## src/rtl/pc_redirect_ctrl.sv

```systemverilog
// Fetch-side redirect controller. It handles load-use stalls, redirects on taken transfers,
// squashes the wrong-path instruction, and keeps a circular return-address stack.
module pc_redirect_ctrl #(
  parameter int unsigned RAS_DEPTH    = 8,
  parameter int unsigned STALL_CYCLES = 1
) (
  input  logic        clk,
  input  logic        reset,
  input  logic        id_valid,
  input  logic        id_is_jmp,
  input  logic        id_is_call,
  input  logic        id_is_ret,
  input  logic        id_is_branch,
  input  logic        id_branch_taken,
  input  logic [15:0] id_npc,
  input  logic [2:0]  id_rs1,
  input  logic [2:0]  id_rs2,
  input  logic        ex_is_load,
  input  logic [2:0]  ex_rd,
  output logic [1:0]  PCsrc,
  output logic        kill,
  output logic        stall,
  output logic [15:0] ReturnAddress,
  output logic [4:0]  ras_count,
  output logic        ras_overflow,
  output logic        ras_underflow
);

  localparam int unsigned PTR_W   = $clog2(RAS_DEPTH);
  localparam int unsigned CNT_W   = 2;
  localparam int unsigned RCNT_W  = 5;
  localparam int unsigned ADDR_W  = 16;

  localparam logic [1:0] SRC_SEQ = 2'b00;
  localparam logic [1:0] SRC_J   = 2'b01;
  localparam logic [1:0] SRC_I   = 2'b10;
  localparam logic [1:0] SRC_RA  = 2'b11;

  logic [ADDR_W-1:0] r_ras [RAS_DEPTH];
  logic [PTR_W-1:0]  r_ptr;
  logic [RCNT_W-1:0] r_count;
  logic [CNT_W-1:0]  r_stall_cnt;
  logic              r_squash;
  logic [1:0]        r_pcsrc;
  logic              r_kill;
  logic              r_stall;
  logic [ADDR_W-1:0] r_ret_addr;
  logic              r_overflow;
  logic              r_underflow;

  logic             w_hazard;
  logic             w_eval;
  logic             w_call;
  logic             w_ret;
  logic             w_br_taken;
  logic             w_xfer;
  logic             w_ras_full;
  logic             w_ras_empty;
  logic [PTR_W-1:0] w_top;

  // Decode the evaluated ID instruction. When call and ret are both set, it is treated as a call.
  always_comb begin
    w_hazard    = ex_is_load && ((ex_rd == id_rs1) || (ex_rd == id_rs2));
    w_eval      = id_valid && (r_stall_cnt == '0) && !r_squash;
    w_call      = id_is_call;
    w_ret       = id_is_ret && !id_is_call;
    w_br_taken  = id_is_branch && id_branch_taken;
    w_xfer      = id_is_jmp || w_call || w_ret || w_br_taken;
    w_ras_full  = (r_count == RCNT_W'(RAS_DEPTH));
    w_ras_empty = (r_count == '0);
    w_top       = PTR_W'(r_ptr - PTR_W'(1));
  end

  always_ff @(posedge clk) begin
    if (reset) begin
      for (int i = 0; i < int'(RAS_DEPTH); i++) r_ras[i] <= '0;
      r_ptr       <= '0;
      r_count     <= '0;
      r_stall_cnt <= '0;
      r_squash    <= 1'b0;
      r_pcsrc     <= SRC_SEQ;
      r_kill      <= 1'b0;
      r_stall     <= 1'b0;
      r_ret_addr  <= '0;
      r_overflow  <= 1'b0;
      r_underflow <= 1'b0;
    end else begin
      r_kill   <= 1'b0;
      r_pcsrc  <= SRC_SEQ;
      r_squash <= 1'b0;
      if (r_stall_cnt != '0) begin
        // Counting down a load-use stall; ID is frozen and not evaluated.
        r_stall_cnt <= CNT_W'(r_stall_cnt - CNT_W'(1));
        r_stall     <= (r_stall_cnt != CNT_W'(1));
      end else if (w_eval && w_hazard) begin
        r_stall_cnt <= CNT_W'(STALL_CYCLES);
        r_stall     <= 1'b1;
      end else begin
        r_stall <= 1'b0;
        if (w_eval && w_xfer) begin
          r_kill   <= 1'b1;
          r_squash <= 1'b1;
          if (w_call) begin
            r_pcsrc      <= SRC_J;
            r_ras[r_ptr] <= id_npc;
            r_ptr        <= PTR_W'(r_ptr + PTR_W'(1));
            if (w_ras_full) r_overflow <= 1'b1;
            else            r_count    <= RCNT_W'(r_count + RCNT_W'(1));
          end else if (w_ret) begin
            r_pcsrc <= SRC_RA;
            if (w_ras_empty) begin
              r_ret_addr  <= '0;
              r_underflow <= 1'b1;
            end else begin
              r_ret_addr <= r_ras[w_top];
              r_ptr      <= w_top;
              r_count    <= RCNT_W'(r_count - RCNT_W'(1));
            end
          end else if (id_is_jmp) begin
            r_pcsrc <= SRC_J;
          end else begin
            r_pcsrc <= SRC_I;
          end
        end
      end
    end
  end

  assign PCsrc         = r_pcsrc;
  assign kill          = r_kill;
  assign stall         = r_stall;
  assign ReturnAddress = r_ret_addr;
  assign ras_count     = r_count;
  assign ras_overflow  = r_overflow;
  assign ras_underflow = r_underflow;

endmodule

```

## config.mk

```make
export PLATFORM = asap7
export DESIGN_NAME = pc_redirect_ctrl
export DESIGN_NICKNAME = d
export VERILOG_FILES = /design/src/rtl/pc_redirect_ctrl.sv
export SDC_FILE = /design/constraint.sdc
export NUM_CORES = 1
export LEC_CHECK = 0
export BUFFER_PORTS_ARGS = -buffer_cell BUFx2_ASAP7_75t_R
export CAP_MARGIN = 20
export CORE_ASPECT_RATIO = 0.8
export CORE_UTILIZATION = 61
export CORNER = WC
export CTS_CLUSTER_SIZE = 20
export DETAILED_ROUTE_END_ITERATION = 6
export PLACE_DENSITY = 0.82
export SYNTH_ARGS = -nofsm -noshare
export SYNTH_HDL_FRONTEND = slang
export SYNTH_SLANG_ARGS = --single-unit
```

## constraint.sdc

```tcl
# times in ps, capacitances in fF
create_clock -name clk -period 460 [get_ports clk]
set_input_delay 23 -clock clk [delete_from_list [all_inputs] [get_ports clk]]
set_output_delay 23 -clock clk [all_outputs]
set_load 1 [all_outputs]
```

== Yosys cells after proc, flatten, opt, wreduce, memory -nomap -nowiden ==
Memory sizes are Yosys's and may differ from the RTL's.
Index checks and enable logic that the tools add are counted.

* Register bits: 32
* Memories: 1
* Logic and storage cells: 80
* RAM bits: 128

{| class="wikitable"
|+ Memory list
! name !! words !! bits a word !! rd ports !! clocked after Yosys merged registers in !! wr ports !! RTL line !! text
|-
| r_ras || 8 || 16 || 1 || 0 || 8 || 39 || <nowiki>logic [ADDR_W-1:0] r_ras [RAS_DEPTH];</nowiki>
|}

* Bitwise gates (word level): 4
* $add $sub $neg: 5
* Eq/ne operators: 6
* Multiplexer cells: 27
* Reduce and logical (&&, ||, !) cells: 27

{| class="wikitable"
|+ Operator list
! cell !! count
|-
| $mux W16 || 2
|-
| $mux W5 || 4
|-
| $reduce_or A16 Y1 || 1
|-
| $reduce_and A5 Y1 || 3
|-
| $mux W1 || 13
|-
| $mux W3 || 4
|-
| $reduce_and A6 Y1 || 2
|-
| $mux W2 || 4
|-
| $logic_and A1 B1 Y1 || 7
|-
| $eq A3 B3 Y1 || 2
|-
| $reduce_bool A2 Y1 || 3
|-
| $add A5 B1 Y5 const B || 1
|-
| $eq A5 B4 Y1 const B || 1
|-
| $logic_not A5 Y1 || 1
|-
| $reduce_or A5 Y1 || 1
|-
| $sub A5 B1 Y5 const B || 1
|-
| $logic_or A1 B1 Y1 || 4
|-
| $ne A2 B2 Y1 const B || 2
|-
| $not A1 Y1 || 4
|-
| $reduce_or A4 Y1 || 1
|-
| $add A3 B1 Y3 const B || 1
|-
| $reduce_or A3 Y1 || 1
|-
| $sub A3 B1 Y3 const B || 1
|-
| $logic_not A1 Y1 || 2
|-
| other kinds (3) || 3
|}

== Depth between registers and ports, before layout ==
Gate-level depths: netlist of run 1.

* Depth in word-level cells: 12
* Depth in mapped cells: 9

== Least setup slack after synthesis of run 1 ==
Ideal clock, no wire load.

* Path type: register -> register
* Start point: register r_stall_cnt[0]
* End point: memory r_ras[0][10]
* Arrival time: 406.0 ps
* Setup time: 27.3 ps
* Setup slack: 26.6 ps
* Period minus slack after synthesis: 433.4 ps
* Stages on the path, launching flop included: 10
* Path through: DFFHQNx1 -> AND2x2 -> NAND3x1 -> BUFx3 -> OR5x1 -> BUFx2 -> BUFx3 -> NAND2x1 -> OA211x2 -> BUFx3

{| class="wikitable"
|+ RTL lines
! item !! RTL line !! text
|-
| start, declared || 42 || <nowiki>logic [CNT_W-1:0] r_stall_cnt;</nowiki>
|-
| start signal, assigned || 93 || <nowiki>r_stall_cnt <= CNT_W'(r_stall_cnt - CNT_W'(1));</nowiki>
|-
| start signal, assigned || 96 || <nowiki>r_stall_cnt <= CNT_W'(STALL_CYCLES);</nowiki>
|-
| end, declared || 39 ||
|}

==> metrics.cfg, run 1 <==
[sta]
tightest_slew_ps = 161
slew_headroom_pct = 49.6
drv_slew = 0
setup_ws_ps = 12.1
hold_violations = 0
min_period_ps = 448
fmax_ghz = 2.23
period_share_pct = 97.4
hold_slack_ps = 4.80
setup_tns_ps = 0
setup_viol = 0
rsz0062_at_grt = false
skew_ps = 8.63

[min_path]
min-delay-path-class = input pin to register
min_path_cells = 5

[routing]
drc = 0
detail_route.wl_per_cell_um = 2.26
drtIter0Drc = 248
vias = 8101
ant_nets = 0
drt_wl_total_um = 2320
via_per_inst = 7.88
firstDrtPassIters = 4

[pwr]
seqPwrFrac_pct = 44.2
p_int_mw = 0.598
ir_drop_v = 0.00564
p_sw_share_pct = 24.5
combPwrFrac_pct = 14.7
p_per_area_nw_per_um2 = 6310
power_frac_clock_pct = 41.1
leakagePower_nw = 1800
switching_power_mw = 0.195
finalPower_mw = 0.794

[clocking]
clk_latency_ps = 124
htree_levels = 4
cts_tree = built
cts.sinks = 160
cts.clk_slew.worst_paths_ps = 24
root_buffer = BUFx4
numCtsBuffers = 17
cts_max_path_buffers = 2

[setup_path]
critPathLaunchType = register
r2r-end = r_ras[1][2]$_SDFFCE_PN0P_
regToRegStartpoint = r_ptr[0]$_SDFFE_PP0P_
cp-end-kind = register
crit_start = r_ptr[0]$_SDFFE_PP0P_
path_class = register to register
worstPathMaxFanout = 14
cp.arrival_ps = 549
endpoint = r_ras[1][2]$_SDFFCE_PN0P_
r2r_slack_ps = 12
r2r_cells = 7
cp.required_ps = 561

[final_layout]
drive_above_1_share_pct = 42.8
fin_nets = 956
fin_area_um2 = 126
final_cells = 1028
insertedDiodeCount = 0
syn2layout_area_growth_pct = -0.415
utilization_pct = 61.9

[logic_synthesis]
synth_top_area_share_pct = 36.9
synth.area.top_cells = DFFHQNx1, OA211x2, NAND2x1
synth_common_cells = OA211x2, NAND2x1, DFFHQNx1
yosys.area.top_type = DFFHQNx1
mappedNetlistArea_um2 = 126
syn_nets = 1031
synth_most_common_cell = OA211x2
seq_area_frac_synth_pct = 36.9
yosys_warnings = 1
ys_async_sr_fraction_pct = 0
synth_cell_types = 32
netlist_instances = 996
synth_ff_type = DFFHQNx1
synth.avg_cell_area_um2 = 0.127
ys_ff_latch = 160

[flow_run]
cap_violations = 0

[place]
dp.cells = 949
place_area_um2 = 116
pre_cts_ws_ps = 21.1
io_buffers = 60
place_congestion = 0.562
hpwl_um = 1420

[grt]
grt-ovfl-total = 0
grt_pass1_vias = 7088
grt_usage_pct = 10.5
grt_max_degree = 65
grt_pass1_wl_um = 3670

[die]
die_w_um = 18.1
start_util_pct = 62.1
rows = 47
coreArea_um2 = 204
dieArea_um2 = 269
ios = 61
die_h_um = 14.9

[status]
status = finished clean

cells in the final DEF (no fill, tap or decap), drive strengths merged, types with 2 or more instances in the layout:
master,Yosys,final
OAI21,34,34
DFFHQN,160,160
OA21,3,3
XNOR2,8,8
NOR3,2,2
AO221,16,16
AND3,6,6
AO21,40,40
AND5,4,4
BUF,229,165
XOR2,2,2
OR3,4,4
OA211,179,179
OR2,36,36
OR4,4,4
OR5,10,10
AND4,5,5
INV,68,70
NAND2,167,167
NOR2,7,7
AOI21,2,2
AND2,4,4
NAND3,4,4
timing repair:
| item | 4_1_cts | 5_1_grt |
|---|---|---|
| hold endpoints to repair | 139 | 1 |
| setup endpoints to repair | 0 | 1 |
| hold buffers | 46 | 1 |
| setup buffers | 0 | 0 |
| gates resized for setup | 0 | 1 |
cell type report:
type	count	area, um2
inverter	68	3.05
multi-input combinational	539	56.4
tap	94	2.74
clock buffer	30	5.83
timing repair buffer	135	11.0
clock inverter	2	0.219
fill	987	77.6
sequential	160	46.7
state kept, by name, summed over array words and instances (netlist names):
register,flops
ras_underflow,1
r_ras,128
r_ptr,3
PCsrc,2
ras_overflow,1
kill,1
stall,1
ReturnAddress,16
ras_count,5
r_stall_cnt,2
worst max-delay path, cell delays in order (launching register included):
cell and delay, ps:
DFFHQNx3 122, BUFx6f 46, INVx2 19, NAND2x1 17
OR5x1 89, BUFx3 60, NAND2x1 25, OA211x2 41
power by group through the flow:
stage | Combinational (mW) | Sequential (mW) | Clock, mW
floorplan | 0.102 | 0.361 | 0
global placement | 0.109 | 0.362 | 0
detailed placement | 0.111 | 0.362 | 0
CTS | 0.116 | 0.351 | 0.327
global route | 0.123 | 0.351 | 0.338
finish | 0.117 | 0.351 | 0.326
worst min-delay path by stage:
stage,startpoint,end,slack [ps]
finish,id_is_ret,ras_count[0]$_SDFFE_PP0P_,5
global route,id_is_ret,ras_count[0]$_SDFFE_PP0P_,2
CTS,id_is_ret,ras_count[0]$_SDFFE_PP0P_,0.5
detailed placement,reset,ras_underflow$_SDFFE_PP0P_,78
global placement,reset,ras_underflow$_SDFFE_PP0P_,78
floorplan,reset,ras_underflow$_SDFFE_PP0P_,61
kinds of logic after synthesis:
kind of cell | count (synthesis) | share of synthesized area [%]
AOI/OAI and AO/OA | 275 | 24.8
adders and majority gates | 1 | 0.161
xor gates and xnor gates | 10 | 1.34
DFF | 160 | 36.9
buffers and inverters | 297 | 18.5
and+or+nand+nor | 253 | 18.3
per-layer routing:
layer  vias up  global-route usage, %  wire length, um
M7           -                      0                0
M6           0                      0                0
M1        3103                      -                -
M4          50                   3.49              320
M2        4390                   27.2              916
M3         558                   18.9             1050
M5           0                   1.85               38
Power figures use the tool's default switching activity.
==> run 2, diff against run 1 <==
REMOVE_ABC_BUFFERS = 1   (was default)
==> metrics.cfg, run 2 (synthesized netlist as in run 1, its figures left out) <==
[final_layout]
syn2layout_area_growth_pct = -0.415  ; unchanged
insertedDiodeCount = 0  ; unchanged
multi_input_area_um2 = 56.4  ; unchanged
drive_above_1_share_pct = 43.0  ; +0.18 points
fillCellCount = 965  ; -2.2%
regArea_um2 = 46.7  ; unchanged
fin_nets = 959  ; +0.31%
largest_register_ffs = 128  ; unchanged
final_common_cell = OA211x2
final_cell_mix = OA211x2, NAND2x1, DFFHQNx1, BUFx2, INVx1
largest-register = r_ras

[setup_path]
worstPathMaxFanout = 13  ; -1
critPathLaunchType = register
cp_slowest_cell = DFFHQNx1
cp-end-kind = register
crit_chain = AND2x2 > NAND3x1 > NOR3x1 > BUFx2 > AND3x1 > OA211x2 > BUFx2
regToRegStartpoint = r_stall_cnt[0]$_SDFFE_PP0P_
crit_start = r_stall_cnt[0]$_SDFFE_PP0P_
path_common_cell = BUFx2
cp.required_ps = 577  ; +16 ps
critical_path.max_stage_delay_ps = 87  ; -34 ps
path_class = register to register
cp.arrival_ps = 563  ; +14 ps

[pwr]
p_int_mw = 0.590  ; -1.2%
p_per_area_nw_per_um2 = 6250  ; -0.85%
ir_drop_v = 0.00375  ; -33%
leakagePower_nw = 1790  ; -0.49%
finalPower_mw = 0.787  ; -0.85%
seqPwrFrac_pct = 44.6  ; +0.4 points
combPwrFrac_pct = 14.8  ; about the same
switching_power_mw = 0.195  ; +0.23%
p_sw_share_pct = 24.8  ; +0.27 points
power_frac_clock_pct = 40.6  ; -0.5 points

[die]
dieArea_um2 = 269  ; unchanged
ios = 61  ; unchanged
rows = 47  ; unchanged
die_w_um = 18.1  ; unchanged
coreArea_um2 = 204  ; unchanged
start_util_pct = 62.1  ; unchanged
die_h_um = 14.9  ; unchanged

[grt]
grt_max_degree = 61  ; -6.2%
grt_pass1_wl_um = 3530  ; -3.7%
grt_usage_pct = 10.0  ; -0.45 points
grt_pass1_vias = 7248  ; +2.3%
grt-ovfl-total = 0  ; unchanged

[sta]
hold_slack_ps = 6.45  ; +1.65 ps
setup_tns_ps = 0  ; unchanged
min_period_ps = 446  ; -1.97 ps
fmax_ghz = 2.24  ; +0.44%
skew_ps = 8.71  ; +0.0712 ps
period_share_pct = 96.9  ; -0.43 points
setup_viol = 0  ; unchanged
slew_headroom_pct = 53.0  ; +3.4 points
rsz0062_at_grt = false
tightest_slew_ps = 150  ; -10.8 ps
hold_violations = 0  ; unchanged
drv_slew = 0  ; unchanged

[place]
place_congestion = 0.543  ; -3.3%
io_buffers = 60  ; unchanged
hpwl_um = 1330  ; -6.9%

[routing]
routed-wl-m4_um = 243  ; -24%
wl_m2_um = 847  ; -7.5%
ant_nets = 0  ; unchanged
drt_wl_total_um = 2210  ; -5.0%
drtIter0Drc = 201  ; -19%
vias = 8161  ; +0.74%
via_per_inst = 7.92  ; +0.45%
firstDrtPassIters = 6  ; +2
drc = 0  ; unchanged
detail_route.wl_per_cell_um = 2.14  ; -5.3%
wl_m3_um = 1040  ; -0.57%

[clocking]
cts.repair.resized = 0  ; unchanged
root_buffer = BUFx4
post-cts-setup-buffers = 0  ; unchanged
htree_levels = 4  ; unchanged
cts.sinks = 160  ; unchanged
numCtsBuffers = 17  ; unchanged
cts_max_path_buffers = 2  ; unchanged
cts.clk_slew.worst_paths_ps = 24  ; about the same
cts_hold_buffers = 45  ; -2.2%
cts_tree = built
clk_latency_ps = 127  ; +2 ps

[min_path]
hold_path.startpoint = id_is_call
min-delay-path-class = input pin to register

[flow_run]
cap_violations = 0  ; unchanged

[status]
status = finished clean

-- run 2: path summary, 6_finish.rpt --
kind	to	slack [ps]	cells after the start
max	PCsrc[1]$_SDFF_PP0_	14	7
min	PCsrc[0]$_SDFF_PP0_	6	3
max reg2reg	PCsrc[1]$_SDFF_PP0_	14	7
min reg2reg	ras_overflow$_SDFFE_PP0P_	96	2
-- run 2: layer usage --
| layer | global-route usage (%) | up-vias | share of wire, % |
|---|---|---|---|
| M1 | - | 3110 | - |
| M2 | 24.8 | 4471 | 38 |
| M3 | 18.7 | 501 | 47 |
| M4 | 2.64 | 74 | 11 |
| M5 | 3.07 | 3 | 3.3 |
| M6 | 0 | 2 | 0 |
| M7 | 0 | - | 0 |
-- run 2: area by class of cell --
type | count | area share [%]
Tap cell | 94 | 2.18
Clock buffer | 29 | 4.47
Clock inverter | 3 | 0.371
Sequential cell | 160 | 37.1
Timing Repair Buffer | 138 | 8.69
Inverter | 68 | 2.42
Multi-Input combinational cell | 539 | 44.8
-- run 2: critical path: cells and delay by family (launching register included) --
family	cells	cell delay [ps]
DFF	1	87
buffers and inverters	2	97
AOI/OAI and AO/OA	1	55
and+or+nand+nor	4	197
-- run 2: power by group through the flow --
stage	logic (mW)	registers [mW]	clock network, mW
finish	0.117	0.351	0.320
global route	0.122	0.351	0.332
CTS	0.116	0.351	0.321
detailed placement	0.111	0.362	0
global placement	0.110	0.362	0
floorplan	0.0774	0.368	0
-- run 2: metrics by stage --
| step | area (um2) | setup WS (ps) | utilization, % | instances |
|---|---|---|---|---|
| after detailed placement | 117 | 22.3 | 57.2 | 954 |
| after CTS | 126 | 18.8 | 61.9 | 1031 |
| after global placement | 117 | 24.6 | 57.2 | 954 |
| final | 126 | 14.1 | 61.9 | 1031 |
| after global routing | 126 | 4.85 | 61.9 | 1031 |
| after floorplan | 106 | -918 | - | 767 |
